$ cat config.mk
export PLATFORM = ihp-sg13g2
export DESIGN_NAME = busdebugger_command_rx
export DESIGN_NICKNAME = d
export VERILOG_FILES = /design/src/rtl/busdebugger_command_rx.sv
export SDC_FILE = /design/constraint.sdc
export NUM_CORES = 1
export LEC_CHECK = 0
export BUFFER_PORTS_ARGS = -buffer_cell sg13g2_buf_1
export CAP_MARGIN = 10
export CORE_MARGIN = 17
export CORE_UTILIZATION = 52
export DETAILED_ROUTE_END_ITERATION = 8
export PLACE_DENSITY = 0.77
export REMOVE_ABC_BUFFERS = 1
export SLEW_MARGIN = 10
export SYNTH_ARGS = -nofsm -noshare
export SYNTH_HDL_FRONTEND = slang
export SYNTH_SLANG_ARGS = --single-unit
$ cat constraint.sdc
create_clock -name serial_clock -period 1.25 [get_ports serial_clock]
set_input_delay 0.1875 -clock serial_clock [delete_from_list [all_inputs] [get_ports serial_clock]]
set_output_delay 0.1875 -clock serial_clock [all_outputs]
set_load 0.05 [all_outputs]
$ cat src/rtl/busdebugger_command_rx.sv
// UART command receiver for the bus debugger: oversampled 8N1 receiver
// feeding a small opcode parser (D/R/C/T) that drives dump/record pulses,
// the trigger address and the activity led.
//
// state    | meaning
// RX_IDLE  | line idle, waiting for a low on the synchronized input
// RX_START | half a bit into a possible start bit, confirming it is still low
// RX_DATA  | sampling 8 data bits LSB-first, one per bit period
// RX_STOP  | waiting one bit period to sample the stop bit
// P_CMD    | next byte is an opcode
// P_ADDR   | collecting the 4 big-endian address bytes of a 'T' command
module busdebugger_command_rx #(
  parameter int CMD_TIMEOUT = 4096
) (
  input  logic        serial_clock,
  input  logic        reset,
  input  logic [11:0] clocks_per_bit,
  input  logic        pin_usart_rx,
  output logic        dump_start,
  output logic        record_start,
  output logic [31:0] trigger_addr,
  output logic        trigger_enable,
  output logic        frame_error,
  output logic        cmd_error,
  output logic        led
);

  localparam int IW = $clog2(CMD_TIMEOUT + 1);

  typedef enum logic [1:0] {RX_IDLE, RX_START, RX_DATA, RX_STOP} rx_state_t;
  typedef enum logic {P_CMD, P_ADDR} p_state_t;

  logic        rx_meta, rx_sync;
  rx_state_t   rx_state, rx_state_nxt;
  logic [11:0] bit_cnt, bit_cnt_nxt;
  logic [2:0]  bit_idx, bit_idx_nxt;
  logic [7:0]  rx_shift, rx_shift_nxt;
  logic        byte_valid, byte_valid_nxt, frame_err_nxt;
  logic        bit_tick;

  p_state_t    p_state, p_state_nxt;
  logic [1:0]  byte_cnt, byte_cnt_nxt;
  logic [31:0] addr_shift, addr_shift_nxt, trigger_addr_nxt;
  logic [IW-1:0] idle_cnt, idle_cnt_nxt;
  logic        trig_en_nxt, led_nxt, dump_nxt, rec_nxt, cmd_err_nxt;

  // The counter expires at 1 so a load of N spans exactly N cycles; a value
  // of 0 (possible if clocks_per_bit changes mid-frame) also counts as
  // expired so the receiver can never stall.
  assign bit_tick = (bit_cnt <= 12'd1);

  // Two-flop synchronizer for the raw line, idling high.
  always_ff @(posedge serial_clock or negedge reset) begin
    if (!reset) begin
      rx_meta <= 1'b1;
      rx_sync <= 1'b1;
    end else begin
      rx_meta <= pin_usart_rx;
      rx_sync <= rx_meta;
    end
  end

  // Receiver next-state: start confirmation, data sampling, stop check.
  always_comb begin
    rx_state_nxt   = rx_state;
    bit_cnt_nxt    = bit_tick ? 12'd0 : bit_cnt - 12'd1;
    bit_idx_nxt    = bit_idx;
    rx_shift_nxt   = rx_shift;
    byte_valid_nxt = 1'b0;
    frame_err_nxt  = 1'b0;
    case (rx_state)
      RX_IDLE: begin
        if (!rx_sync) begin
          rx_state_nxt = RX_START;
          bit_cnt_nxt  = {1'b0, clocks_per_bit[11:1]};
        end
      end
      RX_START: begin
        if (bit_tick) begin
          if (!rx_sync) begin
            rx_state_nxt = RX_DATA;
            bit_cnt_nxt  = clocks_per_bit;
            bit_idx_nxt  = 3'd0;
          end else begin
            rx_state_nxt = RX_IDLE;
          end
        end
      end
      RX_DATA: begin
        if (bit_tick) begin
          rx_shift_nxt = {rx_sync, rx_shift[7:1]};
          bit_cnt_nxt  = clocks_per_bit;
          bit_idx_nxt  = bit_idx + 3'd1;
          if (bit_idx == 3'd7) rx_state_nxt = RX_STOP;
        end
      end
      RX_STOP: begin
        if (bit_tick) begin
          rx_state_nxt   = RX_IDLE;
          byte_valid_nxt = rx_sync;
          frame_err_nxt  = !rx_sync;
        end
      end
      default: rx_state_nxt = RX_IDLE;
    endcase
  end

  // Receiver state register.
  always_ff @(posedge serial_clock or negedge reset) begin
    if (!reset) begin
      rx_state    <= RX_IDLE;
      bit_cnt     <= 12'd0;
      bit_idx     <= 3'd0;
      rx_shift    <= 8'h00;
      byte_valid  <= 1'b0;
      frame_error <= 1'b0;
    end else begin
      rx_state    <= rx_state_nxt;
      bit_cnt     <= bit_cnt_nxt;
      bit_idx     <= bit_idx_nxt;
      rx_shift    <= rx_shift_nxt;
      byte_valid  <= byte_valid_nxt;
      frame_error <= frame_err_nxt;
    end
  end

  // Parser next-state: opcode decode, address collection and idle timeout.
  // rx_shift holds the byte stable in the cycle byte_valid is high.
  always_comb begin
    p_state_nxt      = p_state;
    byte_cnt_nxt     = byte_cnt;
    addr_shift_nxt   = addr_shift;
    trigger_addr_nxt = trigger_addr;
    idle_cnt_nxt     = idle_cnt;
    trig_en_nxt      = trigger_enable;
    led_nxt          = led;
    dump_nxt         = 1'b0;
    rec_nxt          = 1'b0;
    cmd_err_nxt      = 1'b0;
    case (p_state)
      P_CMD: begin
        idle_cnt_nxt = '0;
        if (byte_valid) begin
          case (rx_shift)
            8'h44: begin dump_nxt = 1'b1; led_nxt = ~led; end
            8'h52: begin rec_nxt = 1'b1; led_nxt = ~led; end
            8'h43: begin trig_en_nxt = 1'b0; led_nxt = ~led; end
            8'h54: begin
              byte_cnt_nxt   = 2'd0;
              addr_shift_nxt = 32'h0;
              p_state_nxt    = P_ADDR;
            end
            default: cmd_err_nxt = 1'b1;
          endcase
        end
      end
      P_ADDR: begin
        if (frame_error) begin
          p_state_nxt  = P_CMD;
          idle_cnt_nxt = '0;
        end else if (byte_valid) begin
          idle_cnt_nxt   = '0;
          addr_shift_nxt = {addr_shift[23:0], rx_shift};
          byte_cnt_nxt   = byte_cnt + 2'd1;
          if (byte_cnt == 2'd3) begin
            trigger_addr_nxt = {addr_shift[23:0], rx_shift};
            trig_en_nxt      = 1'b1;
            led_nxt          = ~led;
            p_state_nxt      = P_CMD;
          end
        end else if (idle_cnt == IW'(CMD_TIMEOUT - 1)) begin
          cmd_err_nxt  = 1'b1;
          idle_cnt_nxt = '0;
          p_state_nxt  = P_CMD;
        end else begin
          idle_cnt_nxt = idle_cnt + IW'(1);
        end
      end
      default: p_state_nxt = P_CMD;
    endcase
  end

  // Parser state and output registers. A timeout immediately followed by an
  // unknown opcode merges into a single cmd_error pulse.
  always_ff @(posedge serial_clock or negedge reset) begin
    if (!reset) begin
      p_state        <= P_CMD;
      byte_cnt       <= 2'd0;
      addr_shift     <= 32'h0;
      idle_cnt       <= '0;
      trigger_addr   <= 32'h0;
      trigger_enable <= 1'b0;
      led            <= 1'b0;
      dump_start     <= 1'b0;
      record_start   <= 1'b0;
      cmd_error      <= 1'b0;
    end else begin
      p_state        <= p_state_nxt;
      byte_cnt       <= byte_cnt_nxt;
      addr_shift     <= addr_shift_nxt;
      idle_cnt       <= idle_cnt_nxt;
      trigger_addr   <= trigger_addr_nxt;
      trigger_enable <= trig_en_nxt;
      led            <= led_nxt;
      dump_start     <= dump_nxt;
      record_start   <= rec_nxt;
      cmd_error      <= cmd_err_nxt & ~cmd_error;
    end
  end

endmodule

$ cat ihp-sg13g2_excerpts/config.mk
# Some lines of ihp-sg13g2/config.mk
# The design's config.mk overrides what is set with ?=.
export DONT_USE_CELLS += \
sg13g2_lgcp_1 \
sg13g2_sighold \
sg13g2_slgcp_1 \
sg13g2_dfrbp_2
export IO_PLACER_V ?= Metal2
export IO_PLACER_H ?= Metal3
export MIN_ROUTING_LAYER    ?= Metal2
export MAX_ROUTING_LAYER    ?= Metal5
$ cat ihp-sg13g2_excerpts/tech.lef
# Some lines of ihp-sg13g2/lef/sg13g2_tech.lef
LAYER Metal1
  TYPE ROUTING ;
  DIRECTION HORIZONTAL ;
  PITCH 0.42 ;
  WIDTH 0.16 ;
END Metal1
LAYER Metal2
  TYPE ROUTING ;
  DIRECTION VERTICAL ;
  PITCH 0.48 ;
  WIDTH 0.20 ;
END Metal2
LAYER Metal3
  TYPE ROUTING ;
  DIRECTION HORIZONTAL ;
  PITCH 0.42 ;
  WIDTH 0.20 ;
END Metal3
LAYER Metal4
  TYPE ROUTING ;
  DIRECTION VERTICAL ;
  PITCH 0.48 ;
  WIDTH 0.20 ;
END Metal4
LAYER Metal5
  TYPE ROUTING ;
  DIRECTION HORIZONTAL ;
  PITCH 0.42 ;
  WIDTH 0.20 ;
END Metal5
# Some lines of ihp-sg13g2/lef/sg13g2_stdcell.lef
SITE CoreSite
  CLASS CORE ;
  SIZE 0.48 BY 3.78 ;
END CoreSite
$ cat ihp-sg13g2_excerpts/setRC.tcl
# Some lines of ihp-sg13g2/setRC.tcl
# kohm/um and pF/um, for estimates until the routed wires are extracted.
set_layer_rc -layer Metal2 -resistance 2.53519E-03 -capacitance 1.69121E-04
set_layer_rc -layer Metal3 -resistance 1.54329E-03 -capacitance 1.82832E-04
set_layer_rc -layer Metal4 -resistance 6.31424E-04 -capacitance 1.66454E-04
set_layer_rc -layer Metal5 -resistance 6.84051E-04 -capacitance 8.57431E-05
set_wire_rc -signal -resistance 2.07259E-03 -capacitance 1.73072E-04
set_wire_rc -clock -resistance 2.48603E-03 -capacitance 1.44812E-04
$ cat ihp-sg13g2_excerpts/cells.lib
/* An excerpt, not the whole library; the values are those that the flow read. It holds, for a
   selection of cell families, the type with the most instances after synthesis (run 1). Some cells
   of the worst setup path after synthesis (run 1) are included. Some of that path's arcs have their
   delay table, with only the index points near the path's slews and loads. Where several tables fit
   an arc's edges, the slowest sets its delay; tables that set no delay on this path are left out.
   Other cells, attributes and tables are omitted. */
/* ihp-sg13g2/lib/sg13g2_stdcell_typ_1p20V_25C.lib */
library (sg13g2_stdcell_typ_1p20V_25C) {
  delay_model : table_lookup;
  capacitive_load_unit (1,pf);
  leakage_power_unit : "1pW";
  time_unit : "1ns";
  voltage_unit : "1V";
  input_threshold_pct_fall : 50;
  input_threshold_pct_rise : 50;
  nom_temperature : 25;
  nom_voltage : 1.2;
  output_threshold_pct_fall : 50;
  output_threshold_pct_rise : 50;
  slew_lower_threshold_pct_fall : 20;
  slew_lower_threshold_pct_rise : 20;
  slew_upper_threshold_pct_fall : 80;
  slew_upper_threshold_pct_rise : 80;
  operating_conditions (sg13g2_stdcell_typ_1p20V_25C) {
    process : 1;
    temperature : 25;
    voltage : 1.2;
  }
  lu_table_template (TIMING_DELAY_7x7ds1) {
    variable_1 : input_net_transition;
    variable_2 : total_output_net_capacitance;
  }
  cell (sg13g2_a22oi_1) {
    area : 10.8486;
    cell_leakage_power : 138.865;
    pin (Y) {
      direction : "output";
      function : "!((A1*A2)+(B1*B2))";
      max_capacitance : 0.3;
    }
    pin (A1) {
      direction : "input";
      capacitance : 0.00310361;
      rise_capacitance : 0.00308057;
      fall_capacitance : 0.00312665;
    }
    pin (A2) {
      direction : "input";
      capacitance : 0.00309569;
      rise_capacitance : 0.00314706;
      fall_capacitance : 0.00304433;
    }
    pin (B1) {
      direction : "input";
      capacitance : 0.00303787;
      rise_capacitance : 0.00317505;
      fall_capacitance : 0.0029007;
    }
    pin (B2) {
      direction : "input";
      capacitance : 0.00301539;
      rise_capacitance : 0.00307879;
      fall_capacitance : 0.002952;
    }
  }
  cell (sg13g2_buf_8) {
    area : 23.5872;
    pin (X) {
      direction : "output";
      function : "A";
      max_capacitance : 2.4;
      timing () {
        related_pin : "A";
        timing_sense : positive_unate;
        timing_type : combinational;
        cell_rise (TIMING_DELAY_7x7ds1) {
          index_1 ("0.174, 0.3294, 0.6408");
          index_2 ("0.001, 0.1872");
          values ( \
            "0.118276, 0.194256", \
            "0.153844, 0.234287", \
            "0.202884, 0.292883" \
          );
        }
      }
    }
    pin (A) {
      direction : "input";
      capacitance : 0.00856578;
      rise_capacitance : 0.00870885;
      fall_capacitance : 0.00842272;
    }
  }
  cell (sg13g2_dfrbpq_1) {
    area : 48.9888;
    cell_leakage_power : 510.516;
    pin (Q) {
      direction : "output";
      function : "IQ";
      max_capacitance : 0.3;
      timing () {
        related_pin : "CLK";
        timing_sense : non_unate;
        timing_type : rising_edge;
        cell_fall (TIMING_DELAY_7x7ds1) {
          index_1 ("0.0186, 0.0966, 0.174");
          index_2 ("0.001, 0.0234, 0.039");
          values ( \
            "0.154285, 0.209118, 0.243731", \
            "0.191894, 0.246853, 0.281603", \
            "0.217177, 0.272107, 0.306819" \
          );
        }
      }
    }
    pin (CLK) {
      direction : "input";
      capacitance : 0.00276968;
      rise_capacitance : 0.00296935;
      fall_capacitance : 0.00253673;
    }
    pin (D) {
      direction : "input";
      capacitance : 0.00141962;
      rise_capacitance : 0.00140953;
      fall_capacitance : 0.00142972;
    }
    pin (RESET_B) {
      direction : "input";
      capacitance : 0.00508666;
      rise_capacitance : 0.00509659;
      fall_capacitance : 0.00507838;
    }
    ff (IQ,IQN) {
      clear : "RESET_B'";
      clocked_on : "CLK";
      next_state : "D";
    }
  }
  cell (sg13g2_inv_1) {
    area : 5.4432;
    cell_leakage_power : 63.0032;
    pin (Y) {
      direction : "output";
      function : "!(A)";
      max_capacitance : 0.3;
    }
    pin (A) {
      direction : "input";
      capacitance : 0.00286745;
      rise_capacitance : 0.0029192;
      fall_capacitance : 0.00281571;
    }
  }
  cell (sg13g2_mux2_1) {
    area : 18.144;
    cell_leakage_power : 246.339;
    pin (X) {
      direction : "output";
      function : "(!S*A0)+(S*A1)";
      max_capacitance : 0.3;
      timing () {
        related_pin : "S";
        timing_sense : negative_unate;
        timing_type : combinational;
        when : "(A0 * !A1)";
        cell_fall (TIMING_DELAY_7x7ds1) {
          index_1 ("0.0186, 0.0966");
          index_2 ("0.001, 0.0234");
          values ( \
            "0.138607, 0.204684", \
            "0.171992, 0.237997" \
          );
        }
      }
    }
    pin (A0) {
      direction : "input";
      capacitance : 0.00278055;
      rise_capacitance : 0.00282301;
      fall_capacitance : 0.00273808;
    }
    pin (A1) {
      direction : "input";
      capacitance : 0.00288461;
      rise_capacitance : 0.0029269;
      fall_capacitance : 0.00284232;
    }
    pin (S) {
      direction : "input";
      capacitance : 0.00505031;
      rise_capacitance : 0.00509659;
      fall_capacitance : 0.00500403;
    }
  }
  cell (sg13g2_nor4_2) {
    area : 21.7728;
    pin (Y) {
      direction : "output";
      function : "!(A+B+C+D)";
      max_capacitance : 0.6;
      timing () {
        related_pin : "C";
        timing_sense : negative_unate;
        timing_type : combinational;
        cell_rise (TIMING_DELAY_7x7ds1) {
          index_1 ("0.0186, 0.0966");
          index_2 ("0.001, 0.0468, 0.078");
          values ( \
            "0.0914896, 0.366506, 0.550948", \
            "0.115165, 0.392629, 0.577629" \
          );
        }
      }
    }
    pin (A) {
      direction : "input";
      capacitance : 0.00575888;
      rise_capacitance : 0.00569235;
      fall_capacitance : 0.0058254;
    }
    pin (B) {
      direction : "input";
      capacitance : 0.00571716;
      rise_capacitance : 0.00569981;
      fall_capacitance : 0.0057345;
    }
    pin (C) {
      direction : "input";
      capacitance : 0.00567206;
      rise_capacitance : 0.00570015;
      fall_capacitance : 0.00564397;
    }
    pin (D) {
      direction : "input";
      capacitance : 0.00553397;
      rise_capacitance : 0.00571868;
      fall_capacitance : 0.00534926;
    }
  }
  cell (sg13g2_o21ai_1) {
    area : 9.072;
    cell_leakage_power : 126.64;
    pin (Y) {
      direction : "output";
      function : "!((A1+A2)*B1)";
      max_capacitance : 0.3;
    }
    pin (A1) {
      direction : "input";
      capacitance : 0.00337155;
      rise_capacitance : 0.00346418;
      fall_capacitance : 0.00327892;
    }
    pin (A2) {
      direction : "input";
      capacitance : 0.0033406;
      rise_capacitance : 0.00352754;
      fall_capacitance : 0.00315366;
    }
    pin (B1) {
      direction : "input";
      capacitance : 0.00320963;
      rise_capacitance : 0.00329962;
      fall_capacitance : 0.00311964;
    }
  }
  cell (sg13g2_or4_1) {
    area : 14.5152;
    pin (X) {
      direction : "output";
      function : "(A+B+C+D)";
      max_capacitance : 0.3;
      timing () {
        related_pin : "B";
        timing_sense : positive_unate;
        timing_type : combinational;
        cell_fall (TIMING_DELAY_7x7ds1) {
          index_1 ("0.0186, 0.0966");
          index_2 ("0.001, 0.0234");
          values ( \
            "0.181325, 0.268258", \
            "0.207851, 0.294941" \
          );
        }
      }
    }
    pin (A) {
      direction : "input";
      capacitance : 0.00258785;
      rise_capacitance : 0.00260102;
      fall_capacitance : 0.00257468;
    }
    pin (B) {
      direction : "input";
      capacitance : 0.00249715;
      rise_capacitance : 0.00253225;
      fall_capacitance : 0.00246206;
    }
    pin (C) {
      direction : "input";
      capacitance : 0.00246439;
      rise_capacitance : 0.00251537;
      fall_capacitance : 0.00241342;
    }
    pin (D) {
      direction : "input";
      capacitance : 0.00238229;
      rise_capacitance : 0.00248657;
      fall_capacitance : 0.00227801;
    }
  }
}
Word level (Yosys, flattened, before mapping)
Cells that the tools add are included.

word-level totals
  input bits = 15
  register bits after elaboration = 106
  output and inout bits = 38

operators by class
  reductions and logical operators = 12
  eq/ne operators = 23
  multiplexer cells = 66
  add/sub/neg operators = 4
  bitwise operators = 5
  magnitude comparators = 1

operators by type and width
  kind                     number
  $mux W24                 4
  $mux W12                 5
  $pmux W24 S2             1
  $mux W13                 3
  $pmux W12 S3             1
  $eq A8 B7 Y1 const B     4
  $mux W1                  31
  $pmux W13 S2             1
  $ne A2 B2 Y1 const B     12
  $mux W2                  10
  $reduce_and A5 Y1        3
  $add A13 B1 Y13 const B  1
  $eq A13 B12 Y1 const B   1
  $le A12 B1 Y1 const B    1
  $reduce_and A4 Y1        3
  $sub A12 B1 Y12 const B  1
  $mux W3                  3
  $pmux W1 S2              4
  $pmux W2 S4              1
  $eq A2 B2 Y1 const B     3
  $pmux W3 S2              1
  $not A1 Y1               4
  $pmux W2 S2              1
  $reduce_or A4 Y1         1
  other kinds (11)         11

Longest topological paths before layout
Gate-level depths: netlist (run 1).

  depth after elaboration = 6
  gate-level depth with buffers = 7
  gate-level depth less buffers = 4

Worst setup path after synthesis (run 1)
Ideal clock, no wire load.

  kind = register -> register
  from = register bit_cnt[1]
  to = register rx_shift[4]
  data required time = 1.128 ns
  path buffers = 2
  path slack = 0.080 ns
  setup time = 0.122 ns
  arrival time = 1.048 ns
  stages on the path, launching flop included = 6
  clock period less this slack = 1.170 ns
  cell sequence = dfrbpq_1 > buf_8 > or4_1 > nor4_2 > buf_8 > mux2_1

on the way
  word-level cells in the longest chain between the ends = 2

ends and longest elaborated chain
  element                      line  source
  start, declared              35    logic [11:0] bit_cnt, bit_cnt_nxt;
  start signal, assigned       119   bit_cnt <= bit_cnt_nxt;
  $le A12 B1 Y1                50    assign bit_tick = (bit_cnt <= 12'd1);
  $reduce_and A2 Y1 (no line)  --
  end signal, assigned         121   rx_shift <= rx_shift_nxt;
  end, declared                37    logic [7:0] rx_shift, rx_shift_nxt;

Every way passes these cells.
A chain may end at the register's enable or synchronous reset.

Worst setup path after layout (run 1)
  from = register bit_cnt[7]
  to = register rx_shift[4]

The elaborated chain is that of the path after synthesis.

Cells and area after synthesis (run 1), for the excerpt's cell types
cells by type
  cell type         number  area of all instances (µm²)
  dfrbpq_1          106     5192.8
  o21ai_1           44      399.2
  inv_1             43      234.1
  mux2_1            40      725.8
  a22oi_1           36      390.5
  or4_1             4       58.1
  buf_8             2       47.2
  nor4_2            1       21.8
  other types (23)  190     1828.9
  total             466     8898.3

Cell delays on the worst setup path before layout (run 1)
Ideal clock, no wire load.

start of the path
  kind = register -> register
  clock arrival at the launching flip-flop = 0.0000 ns

arc by arc
  cell type  pins    edge in and out  input slew (ns)  load (pF)  cell delay (ns)  arrival at the output (ns)
  dfrbpq_1   CLK->Q  rise->fall       0.0000           0.0084     0.1635           0.1635
  buf_8      A->X    fall->fall       0.0358           0.0190     0.0776           0.2411
  or4_1      B->X    fall->fall       0.0233           0.0138     0.2326           0.4736
  nor4_2     C->Y    fall->rise       0.0765           0.0268     0.2653           0.7389
  buf_8      A->X    rise->rise       0.2841           0.0367     0.1587           0.8976
  mux2_1     S->X    rise->fall       0.0432           0.0014     0.1504           1.0480

end of the path
  arrival time = 1.0480 ns
  data required time = 1.1277 ns
  path slack = 0.0797 ns

==> results of run 1 <==
-- report_power, final --
group          switching (mW)  internal [mW]
Combinational           0.431          0.324
Sequential              0.142           4.87
Clock                   0.758          0.981
-- area by class of cell --
type | count | area (µm²)
Multi-Input combinational cell | 282 | 3170
Clock buffer | 17 | 392
Sequential cell | 106 | 5190
Timing Repair Buffer | 122 | 965
Inverter | 43 | 234
Clock inverter | 6 | 32.7
Fill cell | 858 | 6730
-- registers in the layout, indices dropped and copies added, names as in the netlist, 2 cells and up --
signal and count:
byte_cnt 2, bit_idx 3, bit_cnt 12, trigger_addr 32, rx_state 2, rx_shift 8
idle_cnt 13, addr_shift 24
-- worst max-delay path: stages, from the launching register on --
cell	delay, ps
sg13g2_dfrbpq_1	210
sg13g2_or4_1	280
sg13g2_nor4_2	210
sg13g2_buf_4	190
sg13g2_mux2_1	170
-- synthesized netlist by cell type, types with 3 or more instances --
cell type	n
sg13g2_and2_1	4
sg13g2_nor2_1	26
sg13g2_nand2_1	19
sg13g2_nand4_1	7
sg13g2_a22oi_1	36
sg13g2_o21ai_1	44
sg13g2_nand2b_1	7
sg13g2_xnor2_1	10
sg13g2_nor3_1	11
sg13g2_nor4_1	6
sg13g2_buf_2	17
sg13g2_inv_1	43
sg13g2_a21o_1	4
sg13g2_xor2_1	11
sg13g2_buf_1	15
sg13g2_mux2_1	40
sg13g2_or2_1	4
sg13g2_nand3b_1	3
sg13g2_a21oi_1	19
sg13g2_or4_1	4
sg13g2_nor2b_1	7
sg13g2_nand3_1	10
sg13g2_dfrbpq_1	106
-- cell usage in the layout, fill, tap and decap left out, types with 4 or more instances in the layout --
cell / instances
sg13g2_and2_1: 4
sg13g2_dfrbpq_1: 106
sg13g2_buf_8: 18
sg13g2_xnor2_1: 10
sg13g2_nand2_1: 19
sg13g2_nand3_1: 10
sg13g2_nor2_1: 26
sg13g2_nand4_1: 7
sg13g2_o21ai_1: 44
sg13g2_xor2_1: 11
sg13g2_buf_1: 104
sg13g2_a22oi_1: 36
sg13g2_buf_2: 13
sg13g2_inv_1: 49
sg13g2_or4_1: 4
sg13g2_nand2b_1: 7
sg13g2_or2_1: 4
sg13g2_nor2b_1: 7
sg13g2_nor4_1: 5
sg13g2_a21oi_1: 19
sg13g2_nor3_1: 10
sg13g2_mux2_1: 40
-- per-stage QoR --
| stage | setup TNS [ps] | utilization | worst slack, ps |
|---|---|---|---|
| 2_1_floorplan | -47930 | - | -1320 |
| 3_3_place_gp | 0 | 0.569 | 90.1 |
| 3_5_place_dp | 0 | 0.569 | 50.4 |
| 4_1_cts | 0 | 0.595 | 27.5 |
| 5_1_grt | 0 | 0.597 | 27.1 |
| 6_report | 0 | 0.597 | 68.9 |
-- routing by layer --
layer   wire length [µm]  track usage
Metal4               428      0.00169
Metal5                 0            0
Metal2              7490        0.181
Metal3              5640        0.106
-- cells by family (layout without fill, tap and decap cells) --
kind of cell              after synthesis  in the layout  synth area share
AOI/OAI and AO/OA                     105            105             0.117
xor gates and xnor gates               21             21            0.0343
muxes                                  40             40            0.0816
buffers and inverters                  78            188            0.0628
DFF                                   106            106             0.584
and+or+nand+nor                       116            116             0.121
-- worst paths after layout --
check | end | cells after the start | slack [ps] | start
worst max-delay path | rx_shift[4] | 4 | 70 | bit_cnt[7]
min in group asynchronous | addr_shift[8] | 2 | 150 | reset
worst min-delay path | bit_cnt[11] | 3 | 50 | clocks_per_bit[11]
worst min register to register | rx_sync | 0 | 200 | rx_meta
worst max register to register | rx_shift[4] | 4 | 70 | bit_cnt[7]
max in group asynchronous | trigger_addr[27] | 4 | 700 | reset
-- what timing repair did --
item                       in CTS  in global routing
setup buffers                   0                  1
setup endpoints to repair       0                 42
hold endpoints to repair        1                  0
gates resized for setup         0                  4
hold buffers                    1                  0
==> run_summary.xml, run 1 <==
<?xml version="1.0" encoding="UTF-8"?>
<metrics>
  <group name="run_status">
    <metric name="outcome" unit="">finished, violations left</metric>
    <metric name="violations_in_the_final_reports" unit="">max-fanout violations</metric>
  </group>
  <group name="die">
    <metric name="io-pin-count" unit="">53</metric>
    <metric name="die_height" unit="µm">165</metric>
    <metric name="placementRows" unit="">34</metric>
    <metric name="placeableCoreArea" unit="µm²">16700</metric>
    <metric name="die_w" unit="µm">165</metric>
    <metric name="start_util" unit="">0.532</metric>
    <metric name="taps" unit="">0</metric>
    <metric name="die_ar" unit="µm²">27200</metric>
  </group>
  <group name="global_route">
    <metric name="global_route_usage_over_all_layers" unit="">0.0702</metric>
    <metric name="gr-total-overflow" unit="">0</metric>
    <metric name="grt_pass1_vias" unit="">3590</metric>
    <metric name="global_route_wire_length_before_repair" unit="µm">22100</metric>
    <metric name="antenna_found_initial" unit="">0</metric>
    <metric name="grt_max_degree" unit="">17</metric>
  </group>
  <group name="placed_design">
    <metric name="dp_cells" unit="">551</metric>
    <metric name="globalplace.congestion" unit="">0.474</metric>
    <metric name="dpl-instance-area" unit="µm²">9510</metric>
    <metric name="portBuffers" unit="">52</metric>
    <metric name="dp.final_hpwl" unit="µm">10400</metric>
  </group>
  <group name="route">
    <metric name="final_ant_viol_nets" unit="">0</metric>
    <metric name="route.detailed.vias_per_inst" unit="">6.15</metric>
    <metric name="drt_pre_antenna_iters" unit="">4</metric>
    <metric name="dr_total_vias" unit="">3545</metric>
    <metric name="wl" unit="µm">13600</metric>
    <metric name="drt_first_iter_violations" unit="">213</metric>
    <metric name="wl_per_cell" unit="µm">23.5</metric>
    <metric name="route.detailed.drc" unit="">0</metric>
  </group>
  <group name="cts">
    <metric name="cts-htree-levels" unit="">4</metric>
    <metric name="cts.sinks" unit="">106</metric>
    <metric name="clock_tree_from_tritoncts" unit="">built</metric>
    <metric name="path_clk_slew" unit="ps">40</metric>
    <metric name="worstSkewPairLatency" unit="ps">340</metric>
    <metric name="clk_path_buf_depth" unit="">2</metric>
    <metric name="tritoncts.num_buffers" unit="">17</metric>
    <metric name="cts.root.buffer_cell" unit="">sg13g2_buf_4</metric>
  </group>
  <group name="layout">
    <metric name="stdcell_area" unit="µm²">9980</metric>
    <metric name="area.growth.synth_to_final" unit="%">12.2</metric>
    <metric name="ratio_of_cells_with_drive_above_1_in_the_final_layout" unit="">0.0694</metric>
    <metric name="post_layout_nonfiller_instances" unit="">576</metric>
    <metric name="antenna_cells" unit="">0</metric>
    <metric name="layout.nets" unit="">587</metric>
  </group>
  <group name="pwr">
    <metric name="vdd_drop_max" unit="µV">14200</metric>
    <metric name="static_leakage_power" unit="nW">474</metric>
    <metric name="power_density" unit="nW/µm²">752</metric>
    <metric name="totalPowerFinal" unit="mW">7.51</metric>
  </group>
  <group name="worst_setup_path">
    <metric name="worstPathRequired" unit="ps">1470</metric>
    <metric name="critPathMaxFanout" unit="">8</metric>
    <metric name="crit_type" unit="">register to register</metric>
    <metric name="end_kind" unit="">register</metric>
    <metric name="critical_path_at" unit="ps">1400</metric>
    <metric name="timing.critical_path.from_type" unit="">register</metric>
  </group>
  <group name="sta">
    <metric name="hold_viol_final" unit="">0</metric>
    <metric name="post-route-period-util" unit="">0.945</metric>
    <metric name="rsz_0062_raised_after_global_routing" unit="">false</metric>
    <metric name="number_of_max_fanout_violations_in_the_final_report" unit="">1</metric>
    <metric name="period_minus_slack" unit="ps">1180</metric>
    <metric name="hold_ws" unit="ps">46.0</metric>
    <metric name="final_max_slew_viol_count" unit="">0</metric>
    <metric name="maxSlewHeadroom" unit="">0.878</metric>
    <metric name="worst-slew-pin-transition" unit="ps">305</metric>
    <metric name="fin_skew" unit="ps">5.36</metric>
    <metric name="max_freq" unit="MHz">847</metric>
    <metric name="setup_viol" unit="">0</metric>
  </group>
  <group name="yosys">
    <metric name="synth_top_flop_cell" unit="">sg13g2_dfrbpq_1</metric>
    <metric name="synth_top_area_frac" unit="">0.584</metric>
    <metric name="ys_types" unit="">31</metric>
    <metric name="yosys.area.top_type" unit="">sg13g2_dfrbpq_1</metric>
    <metric name="synth_area_per_cell" unit="µm²">19.1</metric>
    <metric name="synth_seq_cells" unit="">106</metric>
    <metric name="synth_area" unit="µm²">8900</metric>
    <metric name="syn_inst" unit="">466</metric>
    <metric name="yosysSeqAreaShare" unit="">0.584</metric>
    <metric name="yosys-top-cells-area" unit="">sg13g2_dfrbpq_1 58%, sg13g2_mux2_1 8.2%, sg13g2_o21ai_1 4.5%</metric>
    <metric name="synth.yosys.warnings" unit="">1</metric>
  </group>
  <group name="run">
    <metric name="maxCapViolations" unit="">0</metric>
  </group>
  <group name="hold_path">
    <metric name="min-delay-path-class" unit="">input pin to register</metric>
  </group>
</metrics>
Power figures use the tool's default switching activity.
==> run 2, diff against run 1 <==
--- a/config.mk
+++ b/config.mk
@@ -7,7 +7,6 @@
 export LEC_CHECK = 0
 export BUFFER_PORTS_ARGS = -buffer_cell sg13g2_buf_1
 export CAP_MARGIN = 10
-export CORE_MARGIN = 17
 export CORE_UTILIZATION = 52
 export DETAILED_ROUTE_END_ITERATION = 8
 export PLACE_DENSITY = 0.77
==> run 2 against run 1 <==
Compared with the run above:
- the flow still finishes with violations (max-fanout violations)
- core utilization is 0.11 points lower
- clock skew is 13 ps higher
- setup slack worse by 6.9 ps
- routed wire length is 1.1% higher
- first-iteration DRC count is 9.9% lower
- sequential share of layout area is 0.094 points lower
- total power is 0.60% higher
- largest power group unchanged
- fmax is 0.58% lower
- largest cell class unchanged
- die area is 1.2% higher
==> run_summary.xml, run 2 (synthesized netlist as in run 1, its figures left out) <==
<?xml version="1.0" encoding="UTF-8"?>
<metrics>
  <group name="run_status">
    <metric name="outcome" unit="">finished, violations left</metric>
    <metric name="violations_in_the_final_reports" unit="">max-fanout violations</metric>
  </group>
  <group name="sta">
    <metric name="worst-slew-pin-transition" unit="ps">356</metric>
    <metric name="maxSlewHeadroom" unit="">0.858</metric>
    <metric name="max_freq" unit="MHz">842</metric>
    <metric name="period_minus_slack" unit="ps">1190</metric>
    <metric name="setup_viol" unit="">0</metric>
    <metric name="hold_viol_final" unit="">0</metric>
    <metric name="final_max_slew_viol_count" unit="">0</metric>
    <metric name="setup_slack" unit="ps">62.0</metric>
    <metric name="fin_skew" unit="ps">18.0</metric>
    <metric name="number_of_max_fanout_violations_in_the_final_report" unit="">1</metric>
    <metric name="post-route-period-util" unit="">0.950</metric>
  </group>
  <group name="placed_design">
    <metric name="dp_cells" unit="">547</metric>
    <metric name="dp.final_hpwl" unit="µm">10700</metric>
    <metric name="dpl_worst_slack" unit="ps">48.0</metric>
    <metric name="portBuffers" unit="">52</metric>
    <metric name="globalplace.congestion" unit="">0.488</metric>
  </group>
  <group name="cts">
    <metric name="tritoncts.num_buffers" unit="">17</metric>
    <metric name="clock_tree_from_tritoncts" unit="">built</metric>
    <metric name="cts.sinks" unit="">106</metric>
    <metric name="cts-htree-levels" unit="">4</metric>
    <metric name="path_clk_slew" unit="ps">40</metric>
    <metric name="clk_path_buf_depth" unit="">2</metric>
    <metric name="cts.root.buffer_cell" unit="">sg13g2_buf_4</metric>
    <metric name="worstSkewPairLatency" unit="ps">350</metric>
  </group>
  <group name="layout">
    <metric name="max_flop_register" unit="">trigger_addr</metric>
    <metric name="layout.cells.most_common" unit="">sg13g2_dfrbpq_1</metric>
    <metric name="commonest_non_fill_non_tap_cells_in_the_layout" unit="">106 x sg13g2_dfrbpq_1, 95 x sg13g2_buf_1, 49 x sg13g2_inv_1, 44 x sg13g2_o21ai_1, 40 x sg13g2_mux2_1</metric>
    <metric name="largestRegisters" unit="">trigger_addr (32), addr_shift (24), idle_cnt (13)</metric>
    <metric name="number_of_flip_flops_in_the_largest_register" unit="">32</metric>
    <metric name="post_layout_nonfiller_instances" unit="">573</metric>
    <metric name="final.fill_count" unit="">854</metric>
    <metric name="antenna_cells" unit="">0</metric>
    <metric name="area.growth.synth_to_final" unit="%">12.4</metric>
    <metric name="layout.nets" unit="">584</metric>
    <metric name="ratio_of_cells_with_drive_above_1_in_the_final_layout" unit="">0.0803</metric>
  </group>
  <group name="die">
    <metric name="placeableCoreArea" unit="µm²">16800</metric>
    <metric name="die_ar" unit="µm²">27500</metric>
    <metric name="placementRows" unit="">34</metric>
    <metric name="taps" unit="">0</metric>
    <metric name="io-pin-count" unit="">53</metric>
    <metric name="die_height" unit="µm">166</metric>
    <metric name="start_util" unit="">0.530</metric>
    <metric name="die_w" unit="µm">166</metric>
  </group>
  <group name="route">
    <metric name="wl_per_cell" unit="µm">23.9</metric>
    <metric name="metal4_length" unit="µm">317</metric>
    <metric name="routed-wl-metal3" unit="µm">5760</metric>
    <metric name="dr_total_vias" unit="">3549</metric>
    <metric name="drt_pre_antenna_iters" unit="">4</metric>
    <metric name="wirelength_metal2" unit="µm">7640</metric>
    <metric name="final_ant_viol_nets" unit="">0</metric>
    <metric name="route.detailed.vias_per_inst" unit="">6.19</metric>
    <metric name="wl" unit="µm">13700</metric>
    <metric name="drt_first_iter_violations" unit="">192</metric>
    <metric name="route.detailed.drc" unit="">0</metric>
  </group>
  <group name="run">
    <metric name="maxCapViolations" unit="">0</metric>
  </group>
  <group name="global_route">
    <metric name="global_route_usage_over_all_layers" unit="">0.0691</metric>
    <metric name="grt_max_degree" unit="">17</metric>
    <metric name="gr-total-overflow" unit="">0</metric>
    <metric name="global_route_wire_length_before_repair" unit="µm">22400</metric>
    <metric name="antenna_found_initial" unit="">0</metric>
    <metric name="grt_pass1_vias" unit="">3554</metric>
  </group>
  <group name="worst_setup_path">
    <metric name="flop2flop_setup_slack" unit="ps">60</metric>
    <metric name="end_kind" unit="">register</metric>
    <metric name="crit_type" unit="">register to register</metric>
    <metric name="critical_path_at" unit="ps">1400</metric>
    <metric name="critPathMaxFanout" unit="">5</metric>
    <metric name="timing.critical_path.from_type" unit="">register</metric>
    <metric name="worstPathRequired" unit="ps">1460</metric>
  </group>
  <group name="pwr">
    <metric name="totalPowerFinal" unit="mW">7.55</metric>
    <metric name="power_density" unit="nW/µm²">755</metric>
    <metric name="vdd_drop_max" unit="µV">7090</metric>
    <metric name="static_leakage_power" unit="nW">475</metric>
  </group>
  <group name="hold_path">
    <metric name="min-delay-path-class" unit="">input pin to register</metric>
  </group>
</metrics>
-- run 2: area by class of cell --
type	count	area, µm²	area share
Clock inverter	6	32.7	0.00327
Sequential cell	106	5190	0.519
Clock buffer	17	392	0.0392
Multi-Input combinational cell	282	3180	0.318
Timing Repair Buffer	119	974	0.0974
Inverter	43	234	0.0234
-- run 2: report_power, final --
| group | switching (mW) | internal, mW |
|---|---|---|
| registers | 0.150 | 4.87 |
| clock network | 0.768 | 0.981 |
| logic | 0.453 | 0.330 |
-- run 2: final timing paths --
kind                            cells past startpoint     endpoint                from
worst min register to register                      0      rx_sync             rx_meta
worst max register to register                      5  bit_cnt[10]          bit_cnt[1]
min in group asynchronous                           1          led               reset
max in group asynchronous                           3  rx_state[1]               reset
worst max-delay path                                5  bit_cnt[10]          bit_cnt[1]
worst min-delay path                                3  bit_cnt[11]  clocks_per_bit[11]
-- run 2: repair_timing --
action / CTS / global route
endpoints found under the setup margin: 0 / 37
setup buffers: 0 / 2
gates resized for setup: 0 / 6
hold buffers: 1 / 0
hold endpoints to repair: 1 / 0
-- run 2: critical path: stages, from the launching register on --
cell,delay (ps)
sg13g2_dfrbpq_1,180
sg13g2_buf_1,120
sg13g2_nor3_1,310
sg13g2_nand3_1,210
sg13g2_xor2_1,140
sg13g2_o21ai_1,90
-- run 2: layer usage --
layer   GRT usage  share of wire  up-vias
Metal1          -              -     1905
Metal2      0.182           0.56     1576
Metal3      0.104           0.42       68
Metal4          0          0.023        0
Metal5          0              0        -
-- run 2: stage by stage --
stage          utilization  hold slack (ps)  instance area [µm²]  TNS (ps)
2_1_floorplan            -              184                 8570    -47930
3_3_place_gp         0.567              184                 9510         0
3_5_place_dp         0.567              194                 9510         0
4_1_cts              0.593             19.9                 9950         0
5_1_grt              0.596             39.1                10000     -29.1
6_report             0.596             40.1                10000         0
==> run 3, diff against run 2 <==
--- a/config.mk
+++ b/config.mk
@@ -6,11 +6,10 @@
 export NUM_CORES = 1
 export LEC_CHECK = 0
 export BUFFER_PORTS_ARGS = -buffer_cell sg13g2_buf_1
-export CAP_MARGIN = 10
-export CORE_UTILIZATION = 52
+export CAP_MARGIN = 20
+export CORE_UTILIZATION = 60
 export DETAILED_ROUTE_END_ITERATION = 8
-export PLACE_DENSITY = 0.77
-export REMOVE_ABC_BUFFERS = 1
+export PLACE_DENSITY = 0.84
 export SLEW_MARGIN = 10
 export SYNTH_ARGS = -nofsm -noshare
 export SYNTH_HDL_FRONTEND = slang
==> constraint.sdc (replaced) <==
create_clock -name serial_clock -period 1.4 [get_ports serial_clock]
set_input_delay 0.21 -clock serial_clock [delete_from_list [all_inputs] [get_ports serial_clock]]
set_output_delay 0.21 -clock serial_clock [all_outputs]
set_load 0.05 [all_outputs]
==> run 3 against run 2 <==
Compared with the run above:
- the flow still finishes with violations (max-fanout violations)
- clock-buffer cell count did not move
- critical endpoint is now trigger_addr[30]
- largest cell class unchanged
- sequential share of layout area rose by 1.2 points
- clock skew is 11 ps lower
- flip-flop and latch count stayed put
- core utilization increased by 9.1 points
==> run_summary.xml, run 3 (synthesized netlist as in run 1, its figures left out) <==
<?xml version="1.0" encoding="UTF-8"?>
<metrics>
  <group name="global_route">
    <metric name="global_route_wire_length_before_repair" unit="µm">24600</metric>
    <metric name="global_route_usage_over_all_layers" unit="">0.0880</metric>
    <metric name="gr-total-overflow" unit="">0</metric>
    <metric name="grt_pass1_vias" unit="">3775</metric>
    <metric name="grt_max_degree" unit="">17</metric>
    <metric name="antenna_found_initial" unit="">0</metric>
  </group>
  <group name="layout">
    <metric name="layout.area.seq" unit="µm²">5190</metric>
    <metric name="area.growth.synth_to_final" unit="%">9.89</metric>
    <metric name="number_of_flip_flops_in_the_largest_register" unit="">32</metric>
    <metric name="final_core_utilization" unit="">0.687</metric>
    <metric name="ratio_of_cells_with_drive_above_1_in_the_final_layout" unit="">0.0520</metric>
    <metric name="layout.nets" unit="">569</metric>
    <metric name="antenna_cells" unit="">0</metric>
    <metric name="multi_input_comb_area" unit="µm²">3150</metric>
    <metric name="commonest_non_fill_non_tap_cells_in_the_layout" unit="">106 x sg13g2_dfrbpq_1, 94 x sg13g2_buf_1, 49 x sg13g2_inv_1, 44 x sg13g2_o21ai_1, 40 x sg13g2_mux2_1</metric>
    <metric name="layout.cells.most_common" unit="">sg13g2_dfrbpq_1</metric>
    <metric name="max_flop_register" unit="">trigger_addr</metric>
    <metric name="largestRegisters" unit="">trigger_addr (32), addr_shift (24), idle_cnt (13)</metric>
    <metric name="final.fill_count" unit="">653</metric>
  </group>
  <group name="die">
    <metric name="taps" unit="">0</metric>
    <metric name="die_height" unit="µm">157</metric>
    <metric name="placementRows" unit="">31</metric>
    <metric name="placeableCoreArea" unit="µm²">14200</metric>
    <metric name="die_w" unit="µm">157</metric>
    <metric name="die_ar" unit="µm²">24600</metric>
    <metric name="start_util" unit="">0.625</metric>
    <metric name="io-pin-count" unit="">53</metric>
  </group>
  <group name="sta">
    <metric name="final_max_slew_viol_count" unit="">0</metric>
    <metric name="period_minus_slack" unit="ps">1270</metric>
    <metric name="number_of_max_fanout_violations_in_the_final_report" unit="">1</metric>
    <metric name="setup_slack" unit="ps">127</metric>
    <metric name="fin_tns_setup" unit="ps">0</metric>
    <metric name="hold_viol_final" unit="">0</metric>
    <metric name="post-route-period-util" unit="">0.909</metric>
    <metric name="max_freq" unit="MHz">786</metric>
    <metric name="fin_skew" unit="ps">6.54</metric>
    <metric name="setup_viol" unit="">0</metric>
    <metric name="rsz_0062_raised_after_global_routing" unit="">false</metric>
    <metric name="maxSlewHeadroom" unit="">0.864</metric>
    <metric name="hold_ws" unit="ps">45.9</metric>
    <metric name="worst-slew-pin-transition" unit="ps">342</metric>
  </group>
  <group name="route">
    <metric name="wl" unit="µm">15300</metric>
    <metric name="route.detailed.vias_per_inst" unit="">6.65</metric>
    <metric name="final_ant_viol_nets" unit="">0</metric>
    <metric name="dr_total_vias" unit="">3712</metric>
    <metric name="route.detailed.drc" unit="">0</metric>
    <metric name="drt_first_iter_violations" unit="">235</metric>
    <metric name="wl_per_cell" unit="µm">27.5</metric>
    <metric name="drt_pre_antenna_iters" unit="">4</metric>
  </group>
  <group name="pwr">
    <metric name="power_density" unit="nW/µm²">687</metric>
    <metric name="static_leakage_power" unit="nW">331</metric>
    <metric name="vdd_drop_max" unit="µV">13000</metric>
  </group>
  <group name="cts">
    <metric name="cts.sinks" unit="">106</metric>
    <metric name="clk_path_buf_depth" unit="">2</metric>
    <metric name="cts.root.buffer_cell" unit="">sg13g2_buf_4</metric>
    <metric name="path_clk_slew" unit="ps">40</metric>
    <metric name="tritoncts.num_buffers" unit="">17</metric>
    <metric name="clock_tree_from_tritoncts" unit="">built</metric>
    <metric name="cts-htree-levels" unit="">4</metric>
    <metric name="cts-resized-gates" unit="">0</metric>
    <metric name="worstSkewPairLatency" unit="ps">340</metric>
  </group>
  <group name="run_status">
    <metric name="violations_in_the_final_reports" unit="">max-fanout violations</metric>
    <metric name="outcome" unit="">finished, violations left</metric>
  </group>
  <group name="placed_design">
    <metric name="globalplace.congestion" unit="">0.483</metric>
    <metric name="portBuffers" unit="">52</metric>
    <metric name="dpl_worst_slack" unit="ps">148</metric>
    <metric name="dp.final_hpwl" unit="µm">11500</metric>
  </group>
  <group name="worst_setup_path">
    <metric name="critPathBufInv" unit="">2</metric>
    <metric name="worstPathRequired" unit="ps">1620</metric>
    <metric name="critical_path_at" unit="ps">1490</metric>
    <metric name="timing.critical_path.max_delay_family" unit="">buffers and inverters</metric>
    <metric name="crit_path_cell_trace" unit="">nand2b_1 -&gt; nor3_1 -&gt; buf_2 -&gt; buf_1 -&gt; mux2_1</metric>
    <metric name="cpPeakStageDelay" unit="ps">250</metric>
    <metric name="crit_type" unit="">register to register</metric>
    <metric name="timing.critical_path.from_type" unit="">register</metric>
    <metric name="critPathMaxFanout" unit="">8</metric>
    <metric name="cp_slowest_cell" unit="">sg13g2_dfrbpq_1</metric>
    <metric name="end_kind" unit="">register</metric>
  </group>
  <group name="run">
    <metric name="maxCapViolations" unit="">0</metric>
  </group>
  <group name="hold_path">
    <metric name="min-delay-path-class" unit="">input pin to register</metric>
  </group>
  <group name="yosys">
    <metric name="synth.net_count" unit="">481</metric>
  </group>
</metrics>
-- run 3: cell types whose count changed in the layout (fill, tap and decap cells not counted) --
cell           change
sg13g2_buf_1       -1
sg13g2_buf_2       -8
sg13g2_buf_4       -3
sg13g2_buf_8       -3
sg13g2_nor3_1      +1
sg13g2_nor3_2      -1
sg13g2_nor4_1      +2
sg13g2_nor4_2      -2
-- run 3: timing repair --
item,4_1_cts,5_1_grt
hold buffers,1,0
endpoints found under the hold margin,1,0
setup buffers,0,0
-- run 3: worst reg2reg max path, stage delays in order (launching register included) --
cell and delay, ps:
sg13g2_dfrbpq_1 250, sg13g2_nand2b_1 130, sg13g2_nor3_1 180, sg13g2_buf_2 180, sg13g2_buf_1 210, sg13g2_mux2_1 210
-- run 3: final timing paths --
path	from	end	cells after the start	slack [ps]
max	p_state	trigger_addr[30]	5	130
max reg2reg	p_state	trigger_addr[30]	5	130
max in group asynchronous	reset	addr_shift[20]	3	750
min	clocks_per_bit[11]	bit_cnt[11]	3	50
min reg2reg	rx_meta	rx_sync	0	200
min in group asynchronous	reset	bit_cnt[2]	2	310
-- run 3: layer usage --
layer,global-route usage,vias up,wire length (µm)
Metal1,-,1876,-
Metal2,0.231,1714,8350
Metal3,0.130,122,6400
Metal4,0.00204,0,571
Metal5,0,-,0
-- run 3: area by class of cell --
class                   count  share of cell area
inverters                  43              0.0239
multi-input cells         282               0.322
repair buffers            104              0.0798
clock inverters             6             0.00334
flip-flops and latches    106               0.531
clock buffers              17              0.0401
-- run 3: metrics by stage --
stage / power (mW) / std cells / instance area, µm²
floorplan: 5.00 / 466 / 8900
CTS: 6.73 / 558 / 9780
finish: 6.72 / 558 / 9780
global placement: 5.12 / 534 / 9340
global route: 6.93 / 558 / 9780
detailed placement: 5.16 / 534 / 9340
-- run 3: report_power, final --
part / internal [mW] / total, mW / switching (mW)
logic: 0.273 / 0.644 / 0.371
clock network: 0.876 / 1.58 / 0.705
registers: 4.35 / 4.50 / 0.149
